`src/rtl/fifo_rd_unpacker_pkg.sv`:
```
// Shared helpers for the FIFO read-side unpacker: word/byte ratio, parameter
// sanity check and the byte-lane selector used to serialise a word.
package fifo_rd_unpacker_pkg;

    // Widest FIFO word the selector can handle.
    localparam int MAX_W = 512;

    function automatic int ratio_of(input int in_w, input int out_w);
        return in_w / out_w;
    endfunction

    function automatic bit widths_ok(input int in_w, input int out_w);
        return (out_w > 0) && (in_w <= MAX_W) && (in_w % out_w == 0) && (in_w / out_w >= 2);
    endfunction

    // Returns lane idx of word in emission order: idx 0 is the first byte sent.
    function automatic logic [MAX_W-1:0] select_byte(
        input logic [MAX_W-1:0] word,
        input int               idx,
        input int               out_w,
        input int               ratio,
        input bit               msb_first
    );
        int               slot;
        logic [MAX_W-1:0] mask;
        slot = msb_first ? (ratio - 1 - idx) : idx;
        mask = (MAX_W'(1) << out_w) - MAX_W'(1);
        return (word >> (slot * out_w)) & mask;
    endfunction

endpackage

```
`src/rtl/fifo_rd_unpacker.sv`:
```
// Drains wide words from a standard-mode FIFO read port and re-serialises them
// as OUT_W-bit bytes on a valid/ready stream, with a two-word prefetch buffer.
module fifo_rd_unpacker
    import fifo_rd_unpacker_pkg::*;
#(
    parameter int IN_W      = 16,
    parameter int OUT_W     = 8,
    parameter int MSB_FIRST = 1,
    parameter int CNT_W     = 16
) (
    input  logic             clk,
    input  logic             srst,
    input  logic             en,
    input  logic [IN_W-1:0]  fifo_dout,
    input  logic             fifo_empty,
    output logic             fifo_rd_en,
    output logic [OUT_W-1:0] m_data,
    output logic             m_valid,
    input  logic             m_ready,
    output logic             m_last,
    output logic [CNT_W-1:0] word_cnt,
    output logic             busy
);

    localparam int RATIO = ratio_of(IN_W, OUT_W);
    localparam int IDX_W = (RATIO > 1) ? $clog2(RATIO) : 1;
    localparam logic [IDX_W-1:0] IDX_LAST = IDX_W'(RATIO - 1);

    if (!widths_ok(IN_W, OUT_W)) begin : g_bad_widths
        $error("fifo_rd_unpacker: IN_W must be a multiple of OUT_W with IN_W/OUT_W >= 2");
    end

    logic [IN_W-1:0]  cur;
    logic [IN_W-1:0]  nxt;
    logic             cur_v;
    logic             nxt_v;
    logic             rd_pend;
    logic [IDX_W-1:0] idx;
    logic [CNT_W-1:0] cnt;
    logic             on_last;
    logic             fire;
    logic             last_fire;

    // Stream handshake: a byte transfers on a rising edge where m_valid and
    // m_ready are both high; while m_valid is high and m_ready low, m_data,
    // m_valid and m_last hold. m_valid never waits on m_ready.
    assign on_last   = (idx == IDX_LAST);
    assign fire      = cur_v & m_ready & ~srst;
    assign last_fire = fire & on_last;

    // One read in flight at most, and only when the nxt slot is guaranteed free
    // to absorb the returning word.
    assign fifo_rd_en = en & ~fifo_empty & ~rd_pend & ~nxt_v & ~srst;

    assign m_valid  = cur_v & ~srst;
    assign m_last   = cur_v & on_last & ~srst;
    assign busy     = (rd_pend | cur_v | nxt_v) & ~srst;
    assign word_cnt = cnt;

    always_comb begin
        m_data = '0;
        if (!srst) begin
            m_data = OUT_W'(select_byte(MAX_W'(cur), int'(idx), OUT_W, RATIO, MSB_FIRST != 0));
        end
    end

    always_ff @(posedge clk) begin
        if (srst) begin
            cur     <= '0;
            nxt     <= '0;
            cur_v   <= 1'b0;
            nxt_v   <= 1'b0;
            rd_pend <= 1'b0;
            idx     <= '0;
            cnt     <= '0;
        end else begin
            rd_pend <= fifo_rd_en;
            if (fire && !on_last) begin
                idx <= idx + 1'b1;
            end
            if (last_fire) begin
                // Word finished: refill cur from nxt first so ordering holds,
                // and let a returning word slide into the vacated nxt.
                cnt <= cnt + 1'b1;
                idx <= '0;
                if (nxt_v) begin
                    cur   <= nxt;
                    cur_v <= 1'b1;
                    nxt_v <= rd_pend;
                    if (rd_pend) begin
                        nxt <= fifo_dout;
                    end
                end else if (rd_pend) begin
                    cur   <= fifo_dout;
                    cur_v <= 1'b1;
                end else begin
                    cur_v <= 1'b0;
                end
            end else if (rd_pend) begin
                if (!cur_v) begin
                    cur   <= fifo_dout;
                    cur_v <= 1'b1;
                    idx   <= '0;
                end else begin
                    nxt   <= fifo_dout;
                    nxt_v <= 1'b1;
                end
            end
        end
    end

endmodule

```
`config.mk`:
```
export PLATFORM = ihp-sg13g2
export DESIGN_NAME = fifo_rd_unpacker
export DESIGN_NICKNAME = d
export VERILOG_FILES = /design/src/rtl/fifo_rd_unpacker_pkg.sv /design/src/rtl/fifo_rd_unpacker.sv
export SDC_FILE = /design/constraint.sdc
export NUM_CORES = 1
export LEC_CHECK = 0
export BUFFER_PORTS_ARGS = -buffer_cell sg13g2_buf_4
export CAP_MARGIN = 20
export CORE_MARGIN = 25
export CORE_UTILIZATION = 40
export CTS_CLUSTER_SIZE = 7
export DETAILED_ROUTE_END_ITERATION = 8
export GPL_ROUTABILITY_DRIVEN = 0
export PLACE_DENSITY = 0.66
export SYNTH_ARGS = -nofsm -noshare
export SYNTH_HDL_FRONTEND = slang
export SYNTH_SLANG_ARGS = --single-unit
```
`constraint.sdc`:
```
create_clock -name clk -period 2.96 [get_ports clk]
set_input_delay 0.148 -clock clk [delete_from_list [all_inputs] [get_ports clk]]
set_output_delay 0.148 -clock clk [all_outputs]
set_load 0.01 [all_outputs]
```
* Word-level counts from Yosys, hierarchy flattened
Cells that the tools add are included.
Operators by class: multiplexer cells 21, reduce and logical (&&, ||, !) cells 9, equal/unequal tests 2, shifts and indexed selects 1, add/subtract/negate cells 3, bitwise gates (word level) 17
Operators with widths (number):
- 2-to-1 mux 16 bit | 9
- >> shifter 16 x 32 -> 8 bit | 1
- adder 16 x 1 -> 16 bit (second input constant) | 1
- bitwise AND 1 bit | 11
- 2-to-1 mux 1 bit | 11
- 2-to-1 mux 8 bit | 1
- AND reduction 3 bit | 2
- nonzero test 2 bit | 3
- inverter 1 bit | 4
- inequality test 2 x 1 -> 1 bit (second input constant) | 1
- inequality test 2 bit (second input constant) | 1
- OR 1 bit | 2
- AND reduction 2 bit | 1
- OR reduction 2 bit | 1
- subtractor 1 x 1 -> 2 bit (first input constant) | 1
- adder 1 bit (second input constant) | 1
- logical AND 1 bit | 1
- zero test 1 bit | 1
Word-level totals: flip-flop bits (word level) 52, input port bits 21, output and inout bits 28, word-level logic and storage cells 60

* Longest topological paths before layout
Gate-level depths: netlist of run 1.
depth after elaboration 6, depth in mapped cells 7

* Least setup slack after synthesis of run 1
No wires, ideal clock.
path kind input -> register, start input port srst, end register nxt[10], library setup time 0.117 ns, arrival 0.984 ns, stages 7, buffers on the path 3, setup slack 1.859 ns, path through buf_4 nand3b_1 o21ai_1 buf_4 buf_16 mux2_1 and2_1
On the way: longest elaborated chain between the ends 5
RTL lines:
- from (decl) | line fifo_rd_unpacker.sv:12 | input logic srst,
- inverter 1 bit | line fifo_rd_unpacker.sv:48 | assign fire = cur_v & m_ready & ~srst;
- bitwise AND 1 bit | line fifo_rd_unpacker.sv:48
- bitwise AND 1 bit | line fifo_rd_unpacker.sv:49 | assign last_fire = fire & on_last;
- inequality test 2 bit (no line) or nonzero test 2 bit (tied branches)
- AND reduction 3 bit (no line)
- to (signal assigned) | line fifo_rd_unpacker.sv:91 | nxt <= fifo_dout;
- to (signal assigned) | line fifo_rd_unpacker.sv:105 | nxt <= fifo_dout;
- to (decl) | line fifo_rd_unpacker.sv:34 | logic [IN_W-1:0] nxt;
Parallel ways exist; a longest one is shown, timed or not. A chain may end at the register's enable or synchronous reset.

* Worst setup path after layout of run 1
start register idx, end register nxt[13]
On the way: longest elaborated chain between the ends 3
RTL lines:
- from (decl) | line fifo_rd_unpacker.sv:38 | logic [IDX_W-1:0] idx;
- from (signal assigned) | line fifo_rd_unpacker.sv:79 | idx <= idx + 1'b1;
- bitwise AND 1 bit (*) | line fifo_rd_unpacker.sv:49
- inequality test 2 bit (no line) or nonzero test 2 bit (tied branches)
- AND reduction 3 bit (no line)
Mark *: on every way between the ends. The rest lies on a longest branch, timed or not.

==> impl_metrics.yaml, run 1 <==
floorplan:
  die_h_um: 161
  nWellTaps: 0
  rows: 29
  pin_count: 49
  fp.dieW_um: 161
  start_util_pct: 40.9
  fp.dieArea_mm2: 0.0260
  coreArea_mm2: 0.0121
setup_path:
  ff2ff_path_depth: 5
  r2r_start: "idx"
  cp.required_ns: 3.08
  startpoint_type: "register"
  timing.rr.end: "nxt[13]"
  cp_max_fo: 8
  critPathKind: "reg -> reg"
  crit_chain: "nand3b_1, o21ai_1, buf_1, mux2_1, and2_1"
  cpPeakStageDelay_ns: 0.52
  cp.arrival_ns: 1.80
  endpoint_kind: "register"
  cp_slowest_cell: "o21ai_1"
  r2r_slack_ns: 1.28
power_and_ir_drop:
  p_leak_nw: 400
  power.density_mw_per_mm2: 216
  vdd_ir_drop_max_uv: 2270
logic_synthesis:
  ys_seq_area_share_pct: 51.4
  ys_seq_elements: 52
  synth_commonest_cells: "dfrbpq_1, a21oi_1, nand2_1, inv_1, and2_1"
  synth_ff_type: "dfrbpq_1"
  yosys.area.top_type: "dfrbpq_1"
  yosysWarnings: 1
  avgSynthCellArea_um2: 16.9
  yosysUniqueCellTypes: 30
  synthTopCellsByArea: "dfrbpq_1, a21oi_1, mux2_1"
  synth_area_mm2: 0.00496
  synth.top_cell.area_share_pct: 51.4
  synth_cells: 293
  yosysMostFrequentCell: "dfrbpq_1"
timing:
  slew_headroom_pct: 78.5
  maxSlewViolCount: 0
  drv_fanout: 0
  post-route-period-util_pct: 56.7
  hold_viol_final: 0
  tightest_slew_ns: 0.539
  fin_setup_tns_ns: 0
  setup_viol: 0
  finalCriticalPeriod_ns: 1.68
  rsz0062_at_grt: "no"
  clock_skew_ns: 0.00604
  fmax_mhz: 596
final_layout:
  design_area_mm2: 0.00612
  antennaDiodeCount: 0
  fillers: 713
  nets: 425
  fin_cells: 406
  areaGrowthSynthToFinish_pct: 23.5
  drive_above_1_share_pct: 14.3
worst_hold_path:
  min_path_type: "in -> reg"
  hold_path_end: "word_cnt[5]"
  hold_start: "srst"
  hold_path_depth: 2
drt:
  drt-initial-drc-count: 97
  routed_via_density: 5.35
  final_antenna_net_count: 0
  drc: 0
  wl_per_cell_um: 22.3
  first_pass_iters: 4
  finalWirelength_um: 9060
  via_count: 2172
placement:
  placedInstanceArea_mm2: 0.00597
  portBuffers: 48
  dp.cells: 393
  dp_hpwl_um: 7140
grt:
  grt_pass1_vias: 2227
  grt_max_degree: 9
  grt_pass1_wl_um: 14100
  track_usage_pct: 4.77
  overflow: 0
  grt_antenna_before_repair: 0
clock_tree:
  cts_root_buf: "buf_4"
  path_clk_slew_ns: 0.05
  tritoncts: "built"
  htree_levels: 3
  cts_made_buffers: 9
  clkLatencyLatePin_ns: 0.23
  cts_resized: 0
  cts_hold_buf: 0
  cts_buffer_depth: 2
  cts_sinks: 52
  cts_post_setup_buffers_inserted: 0
run_status:
  run_status: "finished clean"
flow_run:
  maxCapViolCount: 0
[stage by stage]
| step | utilization, % | worst slack [ns] | hold WS, ns | power, mW |
|---|---|---|---|---|
| 2_1_floorplan | - | 1.86 | 0.251 | 1.03 |
| 3_3_place_gp | 49.3 | 1.26 | 0.295 | 1.06 |
| 3_5_place_dp | 49.3 | 1.21 | 0.297 | 1.06 |
| 4_1_cts | 50.6 | 1.26 | 0.0599 | 1.33 |
| 5_1_grt | 50.6 | 1.16 | 0.0474 | 1.37 |
| 6_report | 50.6 | 1.28 | 0.0736 | 1.32 |
[layout by cell type, fill, tap and decap left out, types with 3 or more instances in the layout]
master,n
buf_4,57
dfrbpq_1,52
tiehi,52
a21oi_1,36
nand2_1,31
inv_1,26
buf_1,26
and2_1,21
mux2_1,18
a221oi_1,15
nor2_1,12
o21ai_1,11
nand2b_1,9
or3_1,7
nand3_1,5
xor2_1,4
xnor2_1,4
nor3_1,3
nand4_1,3
[flip-flops by register name, summed over array words and instances, names as in the netlist]
register  cells
word_cnt     16
cur_v         1
nxt          16
idx           1
nxt_v         1
cur          16
rd_pend       1
[metal layers]
metal	vias up	wire length [um]	GRT usage (%)
Metal1	1210	-	-
Metal2	935	4860	11.9
Metal3	27	4060	7.67
Metal5	-	0	0
Metal4	0	133	0
[area by class of cell]
cell class	instances	area [um^2]	share of cell area (%)
Clock inverter	4	21.8	0.356
Sequential cell	52	2550	41.6
Tie cell	52	377	6.17
Timing Repair Buffer	74	885	14.5
Multi-Input combinational cell	193	2040	33.3
Inverter	22	120	1.96
Clock buffer	9	131	2.14
[where the power goes]
part           internal (mW)  switching (mW)
combinational         0.0355          0.0403
clock                  0.116           0.156
sequential             0.965         0.00556
[cell families after synthesis]
kind of cell,count (synthesis),synth area share [%]
other,1,0.146
and+or+nand+nor,102,18.4
AOI/OAI and AO/OA,65,13.7
xor gates and xnor gates,8,2.34
buffers and inverters,47,7.36
muxes,18,6.59
DFF,52,51.4
[critical path, delay by kind of cell (launching register included)]
family	cells	cell delay (ns)
AO/OA/AOI/OAI	1	0.52
buffers and inverters	1	0.32
flip-flops	1	0.19
multiplexers	1	0.21
AND/OR/NAND/NOR	2	0.31
[how the worst max path moves through the flow]
stage | from | endpoint | slack, ns
after global placement | srst | nxt[11] | 1.26
final | idx | nxt[13] | 1.28
after global routing | idx | nxt[13] | 1.16
after floorplan | srst | nxt[10] | 1.86
after CTS | idx | nxt[13] | 1.26
after detailed placement | srst | nxt[11] | 1.21
Note: power is estimated with default switching activity, not from simulation.
==> run 2, diff against run 1 <==
clock period = 1.7 ns   (was 2.96 ns; I/O delays follow)
==> run 2 against run 1 <==
  * Sequential share of layout area decreased by 0.11 points
  * Largest power group unchanged
  * Clock power is 72% higher
  * Routed wire length increased by 4.2%
  * Critical path type unchanged
==> impl_metrics.yaml, run 2 (synthesis gave the netlist of run 1 again) <==
run_status:
  run_status: "finished clean"
setup_path:
  critPathKind: "reg -> reg"
  cp_slowest_cell: "and3_1"
  cp.arrival_ns: 1.45
  startpoint_type: "register"
  cpPeakStageDelay_ns: 0.28
  cp.required_ns: 1.79
  endpoint_kind: "register"
  crit_chain: "nor2b_2, and3_1, buf_1, a21oi_1, a221oi_1"
  cp_max_fo: 8
timing:
  slew_headroom_pct: 88.5
  worst_hold_slack_ns: 0.0353
  setup_viol: 0
  fin_setup_tns_ns: 0
  maxSlewViolCount: 0
  post-route-period-util_pct: 80.4
  drv_fanout: 0
  clock_skew_ns: 0.00285
  rsz0062_at_grt: "no"
  hold_viol_final: 0
  fmax_mhz: 732
  tightest_slew_ns: 0.289
  finalCriticalPeriod_ns: 1.37
final_layout:
  nets: 425
  final_common_cell: "buf_4"
  final_util_pct: 50.7
  antennaDiodeCount: 0
  drive_above_1_share_pct: 14.5
  areaGrowthSynthToFinish_pct: 23.8
  layout_common_cells: "buf_4, dfrbpq_1, tiehi"
power_and_ir_drop:
  vdd_ir_drop_max_uv: 2840
  finalPower_mw: 2.30
  power.density_mw_per_mm2: 374
  p_leak_nw: 402
clock_tree:
  tritoncts: "built"
  cts_buffer_depth: 2
  cts_made_buffers: 9
  cts_root_buf: "buf_4"
  cts_sinks: 52
  path_clk_slew_ns: 0.05
  htree_levels: 3
  clkLatencyLatePin_ns: 0.23
placement:
  portBuffers: 48
  dp_hpwl_um: 7550
floorplan:
  fp.dieW_um: 161
  coreArea_mm2: 0.0121
  die_h_um: 161
  nWellTaps: 0
  start_util_pct: 40.9
  fp.dieArea_mm2: 0.0260
  pin_count: 49
  rows: 29
drt:
  drc: 0
  finalWirelength_um: 9440
  via_count: 2162
  wl_per_cell_um: 23.3
  final_antenna_net_count: 0
  drt-initial-drc-count: 86
  routed_via_density: 5.33
  first_pass_iters: 4
grt:
  grt_antenna_before_repair: 0
  grt_pass1_wl_um: 15500
  track_usage_pct: 5.19
  grt_max_degree: 9
  overflow: 0
  grt_pass1_vias: 2367
worst_hold_path:
  min_path_type: "in -> reg"
flow_run:
  maxCapViolCount: 0
[run 2: changes by cell type in the layout (fill, tap and decap cells not counted), sizes merged]
cell	change
dlygate4sd3	+1
buf	-1
[run 2: routing by layer]
metal | GRT usage (%) | routed length, um | vias to the layer above
Metal5 | 0 | 0 | -
Metal4 | 0 | 161 | 0
Metal3 | 7.90 | 4120 | 22
Metal2 | 13.5 | 5160 | 933
Metal1 | - | - | 1207
[run 2: timing repair]
| action | CTS | global route |
|---|---|---|
| setup buffers | 0 | 0 |
| hold endpoints to repair | 0 | 1 |
| hold buffers | 0 | 1 |
| resized for setup | 0 | 0 |
[run 2: worst max-delay path: cells and delay by family (launching register included)]
kind / cells / cell delay (ns)
buf+inv: 1 / 0.23
flops: 1 / 0.24
compound gates: 2 / 0.27
simple gates: 2 / 0.49
[run 2: through the flow]
stage	worst slack [ns]	cell area, um^2	instances
floorplan	0.607	5330	344
global placement	0.375	5970	392
detailed placement	0.347	5970	392
CTS	0.317	6120	405
global route	0.184	6130	406
finish	0.333	6130	406
[run 2: final cells by class]
class	instances	area (um^2)
clock buffers	9	131
clock inverters	4	21.8
fillers	702	5970
inverters	22	120
multi-input cells	193	2040
flip-flops and latches	52	2550
tie cells	52	377
repair buffers	74	902
[run 2: final timing paths]
| path | slack (ns) | end | startpoint | cells past startpoint |
|---|---|---|---|---|
| min | 0.04 | cur[8] | fifo_dout[8] | 3 |
| max reg2reg | 0.33 | cur[2] | cur_v | 5 |
| max | 0.33 | cur[2] | cur_v | 5 |
| min reg2reg | 0.31 | cur[8] | cur[8] | 2 |
[run 2: report_power, final]
group | total [mW] | internal, mW | switching, mW
logic | 0.135 | 0.0637 | 0.0716
registers | 1.69 | 1.68 | 0.0107
clock network | 0.470 | 0.203 | 0.267
total | 2.30 | 1.95 | 0.349
==> run 3, diff against run 2 <==
clock period = 1.4 ns   (was 1.7 ns; I/O delays follow)
==> run 3 against run 2 <==
  * Via count up 1.6%
  * Critical path type unchanged
  * Power is 22% higher
  * Routed wire length fell by 0.78%
  * Largest power group unchanged
  * Flip-flop and latch count stayed put
  * Final area up 1.4%
  * Sequential power is 21% higher
  * Global-route usage decreased by 0.057 points
  * First-iteration DRC count is 23% higher
  * Critical path depth rose by 1
  * Clock-buffer cell count stayed put
  * Combinational power is 25% higher
==> impl_metrics.yaml, run 3 (synthesis gave the netlist of run 1 again) <==
run_status:
  run_status: "finished clean"
floorplan:
  start_util_pct: 40.9
  die_h_um: 161
  rows: 29
  fp.dieArea_mm2: 0.0260
  pin_count: 49
  nWellTaps: 0
  fp.dieW_um: 161
  coreArea_mm2: 0.0121
power_and_ir_drop:
  swShare_pct: 15.3
  vdd_ir_drop_max_uv: 3600
  p_int_mw: 2.37
  p_leak_nw: 392
  power.density_mw_per_mm2: 449
  seq_power_share_pct: 73.5
  combPwrFrac_pct: 6.0
  finalPower_mw: 2.79
  switchingPower_mw: 0.427
  p_clk_share_pct: 20.5
clock_tree:
  cts_made_buffers: 9
  cts_root_buf: "buf_4"
  cts_buffer_depth: 2
  cts_sinks: 52
  htree_levels: 3
  path_clk_slew_ns: 0.05
  clkLatencyLatePin_ns: 0.24
  cts_post_setup_buffers_inserted: 0
  tritoncts: "built"
timing:
  tightest_slew_ns: 0.303
  worst_slack_ns: 0.149
  clock_skew_ns: 0.00391
  fin_setup_tns_ns: 0
  drv_fanout: 0
  hold_viol_final: 0
  maxSlewViolCount: 0
  worst_hold_slack_ns: 0.0111
  fmax_mhz: 800
  rsz0062_at_grt: "no"
  finalCriticalPeriod_ns: 1.25
  post-route-period-util_pct: 89.3
  slew_headroom_pct: 87.9
  setup_viol: 0
placement:
  dp_hpwl_um: 7410
  portBuffers: 48
  dp.cells: 395
  placedInstanceArea_mm2: 0.00601
  dp_slack_ns: 0.178
setup_path:
  critPathKind: "reg -> reg"
  startpoint_type: "register"
  r2r_start: "idx"
  startpoint: "idx"
  ff2ff_path_depth: 6
  cp_max_fo: 8
  r2r_slack_ns: 0.15
  cp.required_ns: 1.51
  cp.arrival_ns: 1.37
  endpoint_kind: "register"
worst_hold_path:
  min_path_type: "in -> reg"
  hold_start: "fifo_dout[11]"
  hold_path_depth: 3
final_layout:
  fin_cells: 411
  areaGrowthSynthToFinish_pct: 25.5
  layout_common_cells: "buf_4, dfrbpq_1, tiehi"
  drive_above_1_share_pct: 15.1
  final_util_pct: 51.4
  final_common_cell: "buf_4"
  design_area_mm2: 0.00622
  nets: 430
  fillers: 732
  antennaDiodeCount: 0
grt:
  grt_max_degree: 9
  grt_pass1_wl_um: 15100
  grt_antenna_before_repair: 0
  grt_pass1_vias: 2367
  overflow: 0
  track_usage_pct: 5.13
drt:
  wl_per_cell_um: 22.8
  wl_metal3_um: 4120
  drc: 0
  wl_metal2_um: 5110
  routed.top_layer: "Metal4"
  routed_via_density: 5.35
  drt-initial-drc-count: 106
  final_antenna_net_count: 0
  first_pass_iters: 4
  finalWirelength_um: 9370
  wl_metal4_um: 137
  via_count: 2197
flow_run:
  maxCapViolCount: 0
## run 3: changes by cell type in the layout (fill, tap and decap cells not counted), sizes merged
| cell | before | now |
|---|---|---|
| buf | 82 | 85 |
| dlygate4sd3 | 1 | 3 |
## run 3: path summary, 6_finish.rpt
check / to
max: word_cnt[14]
max reg2reg: word_cnt[14]
min: cur[11]
min reg2reg: cur[11]
## run 3: worst max-delay path, cell delays in order, from the launching register on
cell      delay [ns]
dfrbpq_1        0.27
and2_1          0.19
nand4_1         0.12
buf_1           0.16
buf_1           0.15
or3_1           0.17
a21oi_1         0.07
## run 3: metal layers
layer / vias up / GRT usage (%)
Metal1: 1219 / -
Metal2: 953 / 13.0
Metal3: 25 / 7.98
Metal4: 0 / 0.139
Metal5: - / 0
## run 3: layout make-up
class / instances / area (um^2) / share of cell area, %
clock buffer: 9 / 131 / 2.10
clock inverter: 4 / 21.8 / 0.350
inverter: 22 / 120 / 1.93
multi-input combinational: 193 / 2040 / 32.7
sequential: 52 / 2550 / 41.0
tie: 52 / 377 / 6.07
timing repair buffer: 79 / 985 / 15.8
## run 3: what timing repair did
item	CTS	global route
hold buffers	2	1
setup endpoints to repair	0	1
endpoints found under the hold margin	2	1
gates resized for setup	0	1
## run 3: power by group through the flow
stage | sequential (mW) | clock (mW) | combinational (mW)
6_report | 2.05 | 0.572 | 0.169
4_1_cts | 2.05 | 0.599 | 0.166
3_3_place_gp | 2.08 | 0 | 0.159
5_1_grt | 2.05 | 0.649 | 0.190
3_5_place_dp | 2.08 | 0 | 0.162
2_1_floorplan | 2.08 | 0 | 0.0932
